<file path="src/rtl/seq_divider4.sv">
// Multi-cycle unsigned 4-bit restoring divider: one trial subtraction per clock,
// four iterations, start/done handshake with quotient, remainder and divide-by-zero flag.
module seq_divider4 (
  input  logic       clk,
  input  logic       rst,
  input  logic       start,
  input  logic [3:0] dividend,
  input  logic [3:0] divisor,
  output logic       busy,
  output logic       done,
  output logic [3:0] quotient,
  output logic [3:0] remainder,
  output logic       div_by_zero
);

  typedef enum logic [1:0] {IDLE, RUN, DONE} state_t;

  state_t     state, next_state;
  logic [3:0] a_sh;
  logic [3:0] b_reg;
  logic [3:0] r;
  logic [2:0] q;
  logic [1:0] count;

  logic       accept;
  logic [4:0] trial;
  logic [4:0] diff;
  logic       borrow;
  logic [3:0] r_next;
  logic       q_bit;

  // One restoring step: the borrow out of the trial subtraction picks the quotient bit.
  always_comb begin
    accept = start && (state != RUN);
    trial  = {r, a_sh[3]};
    diff   = trial - {1'b0, b_reg};
    borrow = diff[4];
    r_next = borrow ? trial[3:0] : diff[3:0];
    q_bit  = ~borrow;
  end

  always_ff @(posedge clk or posedge rst) begin
    if (rst) state <= IDLE;
    else     state <= next_state;
  end

  always_comb begin
    next_state = state;
    busy       = 1'b0;
    done       = 1'b0;
    case (state)
      IDLE: begin
        if (accept) next_state = (divisor == 4'd0) ? DONE : RUN;
      end
      RUN: begin
        busy = 1'b1;
        if (count == 2'd0) next_state = DONE;
      end
      DONE: begin
        done = 1'b1;
        if (accept) next_state = (divisor == 4'd0) ? DONE : RUN;
        else        next_state = IDLE;
      end
      default: next_state = IDLE;
    endcase
  end

  // Result registers are only written on entry to DONE, so they hold through a following RUN.
  always_ff @(posedge clk or posedge rst) begin
    if (rst) begin
      a_sh        <= 4'd0;
      b_reg       <= 4'd0;
      r           <= 4'd0;
      q           <= 3'd0;
      count       <= 2'd0;
      quotient    <= 4'd0;
      remainder   <= 4'd0;
      div_by_zero <= 1'b0;
    end else if (accept) begin
      if (divisor != 4'd0) begin
        a_sh  <= dividend;
        b_reg <= divisor;
        r     <= 4'd0;
        q     <= 3'd0;
        count <= 2'd3;
      end else begin
        quotient    <= 4'hF;
        remainder   <= dividend;
        div_by_zero <= 1'b1;
      end
    end else if (state == RUN) begin
      a_sh  <= {a_sh[2:0], 1'b0};
      r     <= r_next;
      q     <= {q[1:0], q_bit};
      count <= count - 2'd1;
      if (count == 2'd0) begin
        quotient    <= {q, q_bit};
        remainder   <= r_next;
        div_by_zero <= 1'b0;
      end
    end
  end

endmodule

</file>
<file path="config.mk">
export PLATFORM = asap7
export DESIGN_NAME = seq_divider4
export DESIGN_NICKNAME = d
export VERILOG_FILES = /design/src/rtl/seq_divider4.sv
export SDC_FILE = /design/constraint.sdc
export NUM_CORES = 1
export LEC_CHECK = 0
export ABC_AREA = 1
export ABC_CLOCK_PERIOD_IN_PS = 220
export BUFFER_PORTS_ARGS = -buffer_cell BUFx2_ASAP7_75t_R
export CAP_MARGIN = 20
export CORE_ASPECT_RATIO = 0.7
export CORE_UTILIZATION = 30
export CORNER = BC
export CTS_CLUSTER_DIAMETER = 5
export DETAILED_ROUTE_END_ITERATION = 10
export GPL_ROUTABILITY_DRIVEN = 0
export SKIP_LAST_GASP = 1
export SLEW_MARGIN = 20
export SYNTH_ARGS = -nofsm -noshare
export SYNTH_HDL_FRONTEND = slang
export SYNTH_SLANG_ARGS = --single-unit
</file>
<file path="constraint.sdc">
# times in ps, capacitances in fF
create_clock -name clk -period 220 [get_ports clk]
set_input_delay 11 -clock clk [delete_from_list [all_inputs] [get_ports clk]]
set_output_delay 11 -clock clk [all_outputs]
set_load 2 [all_outputs]
</file>
==> results of run 1 <==
[cells in the mapped netlist]
cell type    number  area share [%]
OAI21x1           8             4.0
OA21x2            2            0.88
AOI22x1           4             2.5
AND2x2            8             3.0
OR3x1             1            0.38
INVx4             1            0.38
AOI21x1          19             9.5
NAND2x2           2             1.3
NOR2x2            1            0.63
BUFx6f            1            0.63
XOR2x2            1            0.69
AO21x2            1            0.44
OAI22x1           2             1.3
INVx6             1            0.50
AO22x1            1            0.56
AO21x1           13             4.9
FAx1              2             1.8
DFFASRHQNx1      28              46
OR4x1             1            0.44
BUFx2             1            0.31
XNOR2x2           1            0.69
NAND2x1          10             3.8
TIEHIx1           1            0.19
OR2x2             2            0.75
INVx3             2            0.63
NOR2x1           17             6.4
INVx1            26             4.9
AND3x1            5             1.9
AND2x4            2             1.3
[kinds of logic after synthesis]
kind of cell               Yosys count  synth area share, %
adders and majority gates            2                1.753
buffers and inverters               32                7.326
DFF                                 28                45.59
xor gates and xnor gates             2                1.378
other                                1               0.1879
and+or+nand+nor                     49                19.72
AOI/OAI and AO/OA                   50                24.05
[report_power, final]
part	total (mW)	leakage [nW]	internal [mW]	switching, mW
clock network	0.0817	0.179	0.0216	0.0601
registers	0.413	3.24	0.329	0.0837
logic	0.835	10.6	0.358	0.478
[worst min-delay path by stage]
stage,to,start,slack [ps],cells after the start
3_5_place_dp,b_reg[2]$_DFFE_PP0P_,divisor[2],29,3
2_1_floorplan,b_reg[2]$_DFFE_PP0P_,divisor[2],13,2
4_1_cts,b_reg[3]$_DFFE_PP0P_,divisor[3],3,4
3_3_place_gp,b_reg[2]$_DFFE_PP0P_,divisor[2],29,3
6_report,b_reg[3]$_DFFE_PP0P_,divisor[3],3,4
5_1_grt,b_reg[3]$_DFFE_PP0P_,divisor[3],3,4
[per-layer routing]
metal | track usage [%] | part of all wire, %
M2 | 13.07 | 47
M3 | 8.156 | 43
M4 | 2.030 | 8.0
M5 | 0.8605 | 2.1
M6 | 0 | 0
M7 | 0 | 0
[worst max-delay path, cell delays in order, from the launching register on]
cell,delay (ps)
DFFASRHQNx1,48
INVx1,11
AND2x2,17
FAx1,16
BUFx3,21
AOI21x1,12
INVx1,10
AOI21x1,19
NAND2x2,14
AOI21x1,13
OAI21x1,12
AOI21x1,11
[cell type report]
cell class | instances | area (µm²) | share of cell area [%]
inverters | 30 | 1.487 | 4.998
repair buffers | 46 | 3.528 | 11.86
well taps | 54 | 1.575 | 5.292
flip-flops and latches | 28 | 10.61 | 35.67
tie cells | 28 | 1.225 | 4.116
clock inverters | 1 | 0.07290 | 0.2450
multi-input cells | 103 | 11.04 | 37.09
clock buffers | 3 | 0.2187 | 0.7349
[through the flow]
step	power [mW]	util [%]	setup slack, ps	hold WS (ps)	std cells
global placement	1.218	36.85	8.484	29.19	273
finish	1.330	38.97	3.772	3.373	293
floorplan	1.087	-	0.5034	13.49	191
detailed placement	1.221	36.85	4.907	29.27	273
CTS	1.311	38.58	1.314	3.224	291
global route	1.385	38.97	-6.512	3.213	293
[repair_timing]
| item | 4_1_cts | 5_1_grt |
|---|---|---|
| hold buffers | 13 | 0 |
| endpoints found under the hold margin | 12 | 0 |
| pin swaps | 0 | 9 |
| setup endpoints to repair | 2 | 10 |
| setup buffers | 1 | 2 |
| resized for setup | 0 | 2 |
==> results by group, run 1 <==
Critical path
  • Crit end category: register
  • Reg-to-Reg Start: b_reg[0]$_DFFE_PP0P_
  • WP data required: 247 ps
  • R2R Setup Slk: 4 ps
  • Crit start category: register
  • FF-to-FF path depth: 11
  • CP Capture Point: r[3]$_DFFE_PP0P_
  • Crit Path Class: register to register
  • Worst EP arrival: 243 ps
  • CP Launch Point: b_reg[0]$_DFFE_PP0P_
  • Max Fanout on Critical Path: 5
  • RR Endpoint: r[3]$_DFFE_PP0P_

STA
  • Worst slew pin tran: 175.2 ps
  • Worst Skew: 4.376 ps
  • Min Clock Period, post-route: 216.2 ps
  • Max Fclk: 4625 MHz
  • Final hold vios: 0
  • # setup viols final: 0
  • Final setup TNS: 0 ps
  • Worst slew margin: 45.24%
  • Unrepaired setup endpoints after global routing: true
  • Final period utilization: 98.29%
  • Pins Over Slew Limit: 0

Synth
  • Post-Syn Area per Cell: 0.1420 µm²
  • Cell count after synthesis: 164
  • Synthesized area: 23.28 µm²
  • Synth warnings: 1
  • Flops & latches, synth: 28
  • Sequential share of the synthesized area: 45.59%
  • Synth cell types: 29

Clock tree
  • Max Root-Sink Buffers: 2
  • TritonCTS Buffers: 3
  • # clock sinks: 28
  • TritonCTS clock tree: built
  • Root buffer cell: BUFx2
  • H-tree depth: 1
  • Reg clk slew, reported paths: 37 ps
  • Worst-Skew Late Latency: 40 ps

Floorplanning
  • Die Span Y: 9.370 µm
  • Initial Util: 30.49%
  • Ports: 22
  • Die footprint: 117.4 µm²
  • Die width: 12.53 µm
  • Core footprint: 76.37 µm²
  • Rows: 27

Detailed routing
  • Routed length on M2: 204 µm
  • Routed wire length: 438 µm
  • DRC: 0
  • Post-route ant nets: 0
  • WL M4: 35 µm
  • Drt pass-1 iters: 3
  • Drt initial violations: 46
  • Via count: 1601
  • Wirelength per Cell: 1.495 µm
  • WL M3: 189 µm
  • DR vias/cell: 5.464

Place
  • Post-DP HPWL: 345.3 µm
  • Port bufs: 21
  • DP Area: 28.14 µm²

Hold path
  • HP Class: input port to register

Global routing
  • Overall global routing resource usage: 4.888%
  • Vias in the first global route: 1519
  • First-pass GRT wire length: 729 µm
  • Largest net degree at the start of global routing: 29
  • Grt ovf: 0

Run
  • Max-cap violations: 0

Layout
  • Commonest non-fill, non-tap cell in the layout: BUFx2
  • N_diodes: 0
  • Fillers: 414
  • Final net count: 253
  • Share of post-route cells with drive strength above 1: 31.80%
  • Most frequent cells in the layout: BUFx2 (37), DFFASRHQNx1 (28), TIEHIx1 (28), INVx1 (26), AOI21x1 (19)
  • Area grow syn2layout: 27.80%
  • Design area: 29.76 µm²

Outcome
  • Status: finished, final reports clean

Pwr
  • Peak supply drop: 0.009511 V
  • Leakage: 14.03 nW
  • PD cells: 44700 nW/µm²
Power figures use the tool's default switching activity.
==> run 2, diff against run 1 <==
--- a/config.mk
+++ b/config.mk
@@ -10,6 +10,7 @@
 export BUFFER_PORTS_ARGS = -buffer_cell BUFx2_ASAP7_75t_R
 export CAP_MARGIN = 20
 export CORE_ASPECT_RATIO = 0.7
+export CORE_MARGIN = 2
 export CORE_UTILIZATION = 30
 export CORNER = BC
 export CTS_CLUSTER_DIAMETER = 5
==> constraint.sdc (replaced) <==
# times in ps, capacitances in fF
create_clock -name clk -period 220 [get_ports clk]
set_input_delay 0 -clock clk [delete_from_list [all_inputs] [get_ports clk]]
set_output_delay 0 -clock clk [all_outputs]
set_load 2 [all_outputs]
==> run 2 against run 1 <==
  * The flow now finishes with violations (negative hold slack)
  * Sequential share of layout area down 0.60 points
  * Sequential power about the same
  * Non-clock buffer count up 8
  * Clock power about the same
  * Count of clock-buffer cells in the layout unchanged
  * Maximum frequency up 0.47%
  * Power about the same
  * Final cell count up 2.0%
  * Die area up 41%
  * Design area up 1.7%
  * Utilization up 2.2 points
  * Largest cell class unchanged
  * Flip-flop and latch count unchanged
  * Critical endpoint is now r[2]$_DFFE_PP0P_
==> results by group, run 2 (synthesized netlist as in run 1, its figures left out) <==
Layout
  • Area grow syn2layout: 30.00%
  • Final Instance Count excl. Fillers: 299
  • Final net count: 261
  • Share of post-route cells with drive strength above 1: 34.41%
  • N_diodes: 0
  • Design area: 30.27 µm²
  • Most frequent cells in the layout: BUFx2 (47), DFFASRHQNx1 (28), TIEHIx1 (28), INVx1 (25), AOI21x1 (19)
  • Commonest non-fill, non-tap cell in the layout: BUFx2

Clock tree
  • Root buffer cell: BUFx2
  • Max Root-Sink Buffers: 2
  • # clock sinks: 28
  • TritonCTS Buffers: 3
  • Reg clk slew, reported paths: 37 ps
  • TritonCTS clock tree: built
  • H-tree depth: 1
  • Worst-Skew Late Latency: 40 ps

Global routing
  • Largest net degree at the start of global routing: 29
  • Grt ovf: 0
  • Overall global routing resource usage: 3.613%
  • First-pass GRT wire length: 760 µm
  • Vias in the first global route: 1524

Critical path
  • Reg-to-Reg Start: b_reg[0]$_DFFE_PP0P_
  • CP Launch Point: b_reg[0]$_DFFE_PP0P_
  • Crit start category: register
  • Crit Path Class: register to register
  • R2R Setup Slk: 5 ps
  • Max Fanout on Critical Path: 5
  • Worst EP arrival: 242 ps
  • FF-to-FF path depth: 12
  • RR Endpoint: r[2]$_DFFE_PP0P_
  • Crit end category: register
  • WP data required: 247 ps

Detailed routing
  • Drt initial violations: 10
  • Routed length on M2: 217 µm
  • Wirelength per Cell: 1.518 µm
  • Drt pass-1 iters: 3
  • WL M4: 33 µm
  • DR vias/cell: 5.625
  • WL M3: 191 µm
  • Via count: 1682
  • Routed wire length: 454 µm
  • DRC: 0
  • Post-route ant nets: 0

STA
  • Unrepaired setup endpoints after global routing: true
  • Worst Skew: 4.846 ps
  • Min Clock Period, post-route: 215.2 ps
  • Max Fclk: 4646 MHz
  • Worst slew pin tran: 179.8 ps
  • Final period utilization: 97.83%
  • Pins Over Slew Limit: 0
  • Min Hold Slack: -2.580 ps
  • Final hold vios: 4
  • # setup viols final: 0
  • Worst slew margin: 43.82%

Floorplanning
  • Rows: 26
  • Die Span Y: 11.37 µm
  • Core footprint: 73.54 µm²
  • Die width: 14.53 µm
  • Ports: 22
  • Initial Util: 31.66%
  • Die footprint: 165.2 µm²

Outcome
  • Failing checks: negative hold slack
  • Status: complete, but fails checks

Place
  • Post-DP HPWL: 353.8 µm
  • Port bufs: 21
  • DP Area: 27.99 µm²
  • Dpl cells: 270

Pwr
  • Peak supply drop: 0.01022 V
  • Leakage: 14.37 nW
  • PD cells: 43970 nW/µm²
  • Final Total Pwr: 1.331 mW

Hold path
  • HP Class: input port to async pin

Run
  • Max-cap violations: 0
==> run 2: changes by cell type in the layout (fill, tap and decap cells not counted) <==
cell,before,now
BUFx3,12,10
INVx1,26,25
BUFx2,37,47
INVx2,0,1
==> run 2: how the worst max path moves through the flow <==
| stage | cells after the start | endpoint |
|---|---|---|
| after floorplan | 10 | remainder[2]$_DFFE_PP0P_ |
| final | 12 | r[2]$_DFFE_PP0P_ |
| after CTS | 12 | r[2]$_DFFE_PP0P_ |
| after global placement | 12 | r[2]$_DFFE_PP0P_ |
| after global routing | 12 | r[1]$_DFFE_PP0P_ |
| after detailed placement | 12 | r[2]$_DFFE_PP0P_ |
==> run 2: cell type report <==
type	count	area, µm²
Fill cell	381	43.27
Tap cell	52	1.516
Tie cell	28	1.225
Timing Repair Buffer	54	4.082
Clock inverter	1	0.07290
Clock buffer	3	0.2187
Inverter	30	1.502
Sequential cell	28	10.61
Multi-Input combinational cell	103	11.04
==> run 2: through the flow <==
| stage | setup TNS (ps) | setup slack [ps] | util, % |
|---|---|---|---|
| after global placement | 0 | 6.856 | 38.07 |
| after floorplan | 0 | 0.5034 | - |
| final | 0 | 4.783 | 41.16 |
| after global routing | -21.52 | -4.350 | 41.16 |
| after detailed placement | 0 | 3.795 | 38.07 |
| after CTS | 0 | 0.8388 | 41.02 |
==> run 2: timing repair <==
item / in CTS / in global routing
hold buffers: 23 / 0
setup endpoints to repair: 6 / 9
setup buffers: 1 / 1
pin swaps: 0 / 17
gates resized for setup: 2 / 1
hold endpoints to repair: 14 / 0
==> run 2: power breakdown <==
group,leakage [nW],total [mW],switching (mW),internal [mW]
sequential,3.24,0.413,0.0836,0.329
combinational,10.9,0.836,0.478,0.358
clock,0.179,0.0819,0.0602,0.0216
total,14.4,1.33,0.622,0.710
==> run 2: worst max-delay path, stage by stage (launching register included) <==
cell and delay, ps:
DFFASRHQNx1 47, INVx1 9, AND2x2 18, FAx1 15, BUFx3 21, INVx2 5, NAND2x1 8, NAND2x1 9
OAI21x1 19, NAND2x2 14, AOI21x1 13, OAI21x1 13, AOI21x1 10
==> run 2: metal layers <==
metal	vias up	global-route usage [%]	part of all wire, %
M7	-	0	0
M5	0	0.7595	2.6
M4	13	1.471	7.3
M2	952	9.291	48
M1	657	-	-
M3	60	6.093	42
M6	0	0	0
==> run 3, diff against run 2 <==
--- a/config.mk
+++ b/config.mk
@@ -6,16 +6,17 @@
 export NUM_CORES = 1
 export LEC_CHECK = 0
 export ABC_AREA = 1
-export ABC_CLOCK_PERIOD_IN_PS = 220
+export ABC_CLOCK_PERIOD_IN_PS = 210
 export BUFFER_PORTS_ARGS = -buffer_cell BUFx2_ASAP7_75t_R
 export CAP_MARGIN = 20
 export CORE_ASPECT_RATIO = 0.7
 export CORE_MARGIN = 2
-export CORE_UTILIZATION = 30
+export CORE_UTILIZATION = 58
 export CORNER = BC
 export CTS_CLUSTER_DIAMETER = 5
 export DETAILED_ROUTE_END_ITERATION = 10
 export GPL_ROUTABILITY_DRIVEN = 0
+export PLACE_DENSITY = 0.81
 export SKIP_LAST_GASP = 1
 export SLEW_MARGIN = 20
 export SYNTH_ARGS = -nofsm -noshare
==> constraint.sdc (replaced) <==
# times in ps, capacitances in fF
create_clock -name clk -period 210 [get_ports clk]
set_input_delay 0 -clock clk [delete_from_list [all_inputs] [get_ports clk]]
set_output_delay 0 -clock clk [all_outputs]
set_load 2 [all_outputs]
==> run 3 against run 2 <==
  * The flow finishes with violations (negative setup slack)
  * Worst setup slack worse by 12 ps
  * Utilization is 37 points higher
  * Via count is 2.8% higher
  * Flip-flop and latch count stayed put
  * Maximum frequency is 0.84% lower
  * Routed wire length is 3.1% higher
  * Non-clock buffer count is 3 higher
  * Register-to-register slack worse by 12 ps
  * Critical path type unchanged
  * Largest cell class unchanged
==> results by group, run 3 (synthesized netlist as in run 1, its figures left out) <==
Floorplanning
  • Die Span Y: 9.301 µm
  • Ports: 22
  • Rows: 19
  • Core footprint: 38.51 µm²
  • Die footprint: 107.6 µm²
  • Initial Util: 60.47%
  • Die width: 11.57 µm

Critical path
  • Crit Path Class: register to register
  • Crit start category: register
  • Max Fanout on Critical Path: 5
  • WP data required: 236 ps
  • Crit end category: register
  • Worst EP arrival: 243 ps
  • FF-to-FF path depth: 11

Detailed routing
  • Routed length on M2: 165 µm
  • Drt pass-1 iters: 2
  • DRC: 0
  • Post-route ant nets: 0
  • DR vias/cell: 6.003
  • Via count: 1729
  • WL M4: 44 µm
  • WL M3: 245 µm
  • Wirelength per Cell: 1.625 µm
  • Drt initial violations: 44
  • Routed wire length: 468 µm

Outcome
  • Status: complete, but fails checks
  • Failing checks: negative setup slack

Pwr
  • Peak supply drop: 0.01248 V
  • Leakage: 14.56 nW
  • Sequential share of power: 30.4%
  • P_int: 755.1 µW
  • Final Total Pwr: 1.419 mW
  • Clock power share: 6.0%
  • Comb pwr share: 63.7%
  • Sw frac: 46.79%
  • PD cells: 47070 nW/µm²
  • Sw Pwr: 664.0 µW

Place
  • Post-DP HPWL: 360.3 µm
  • Port bufs: 21
  • Dpl cells: 258
  • Setup WS pre-CTS: -1.843 ps

Clock tree
  • H-tree depth: 1
  • Max Root-Sink Buffers: 2
  • Root buffer cell: BUFx2
  • # clock sinks: 28
  • TritonCTS Buffers: 3
  • Reg clk slew, reported paths: 36 ps
  • Worst-Skew Late Latency: 40 ps
  • TritonCTS clock tree: built

STA
  • Worst slew pin tran: 176.4 ps
  • Final setup TNS: -53.51 ps
  • Max Fclk: 4608 MHz
  • Min Clock Period, post-route: 217.0 ps
  • Final worst-path setup slack: -7.037 ps
  • Worst Skew: 4.832 ps
  • Worst slew margin: 44.87%
  • Pins Over Slew Limit: 0
  • Final hold vios: 0
  • # setup viols final: 10
  • Unrepaired setup endpoints after global routing: true
  • Final period utilization: 103.4%

Layout
  • Area grow syn2layout: 29.49%
  • Most frequent cells in the layout: BUFx2 (48), DFFASRHQNx1 (28), TIEHIx1 (28), INVx1 (26), AOI21x1 (19)
  • Commonest non-fill, non-tap cell in the layout: BUFx2
  • Share of post-route cells with drive strength above 1: 34.80%
  • Utilization after layout: 78.30%
  • N_diodes: 0
  • Final net count: 264
  • Final Instance Count excl. Fillers: 288

Global routing
  • Most Used Layer, Global Route: M2
  • Overall global routing resource usage: 5.479%
  • GRT M2 Usage: 11.88%
  • M3 global-route usage: 11.75%
  • Grt ovf: 0
  • Largest net degree at the start of global routing: 29
  • GR Layer Usage M4: 1.575%
  • Vias in the first global route: 1675
  • First-pass GRT wire length: 790 µm

Hold path
  • Hold depth: 5
  • HP Class: input port to register

Run
  • Max-cap violations: 0
-- run 3: timing repair --
| action | 4_1_cts | 5_1_grt |
|---|---|---|
| gates cloned | 0 | 0 |
| pin swaps | 6 | 4 |
| hold endpoints to repair | 21 | 1 |
| gates resized for setup | 2 | 0 |
| setup buffers | 1 | 1 |
| hold buffers | 23 | 1 |
| setup endpoints to repair | 10 | 10 |
-- run 3: cell type report --
cell class / count / area (µm²)
multi-input combinational: 103 / 11.04
sequential: 28 / 10.61
tap: 38 / 1.108
clock inverter: 1 / 0.07290
tie: 28 / 1.225
inverter: 30 / 1.487
timing repair buffer: 57 / 4.389
fill: 173 / 8.354
clock buffer: 3 / 0.2187
-- run 3: metal layers --
metal	part of all wire, %	vias up
M1	-	663
M5	2.6	0
M7	0	-
M3	52	99
M4	9.4	17
M6	0	0
M2	35	950
-- run 3: power groups by stage --
stage | Clock [mW] | Combinational (mW) | Sequential [mW]
global placement | 0 | 0.840 | 0.433
global route | 0.0911 | 0.940 | 0.437
finish | 0.0845 | 0.904 | 0.431
floorplan | 0 | 0.706 | 0.432
CTS | 0.0855 | 0.886 | 0.431
detailed placement | 0 | 0.855 | 0.436
-- run 3: through the flow --
step	cell area (µm²)	hold slack, ps
2_1_floorplan	24.47	2.490
3_3_place_gp	27.76	17.60
3_5_place_dp	27.76	17.76
4_1_cts	29.93	0.2013
5_1_grt	30.15	4.248
6_report	30.15	4.582
-- run 3: path summary, 6_finish.rpt --
| kind | to | startpoint | slack (ps) |
|---|---|---|---|
| worst min register to register | quotient[1]$_DFFE_PP0P_ | quotient[1]$_DFFE_PP0P_ | 39 |
| worst min-delay path | b_reg[3]$_DFFE_PP0P_ | divisor[3] | 5 |
| min in group asynchronous | div_by_zero$_DFFE_PP0P_ | rst | 9 |
| worst max register to register | r[1]$_DFFE_PP0P_ | b_reg[0]$_DFFE_PP0P_ | -7 |
| max in group asynchronous | state[1]$_DFFE_PP0P_ | rst | 167 |
| worst max-delay path | r[1]$_DFFE_PP0P_ | b_reg[0]$_DFFE_PP0P_ | -7 |
-- run 3: worst max-delay path, stage by stage, from the launching register on --
cell and delay [ps]:
DFFASRHQNx1 48, INVx1 11, AND2x2 17, FAx1 16
BUFx3 21, AOI21x1 13, INVx1 10, AOI21x1 18
NAND2x2 14, AOI21x1 13, OAI21x1 12, AOI21x1 10
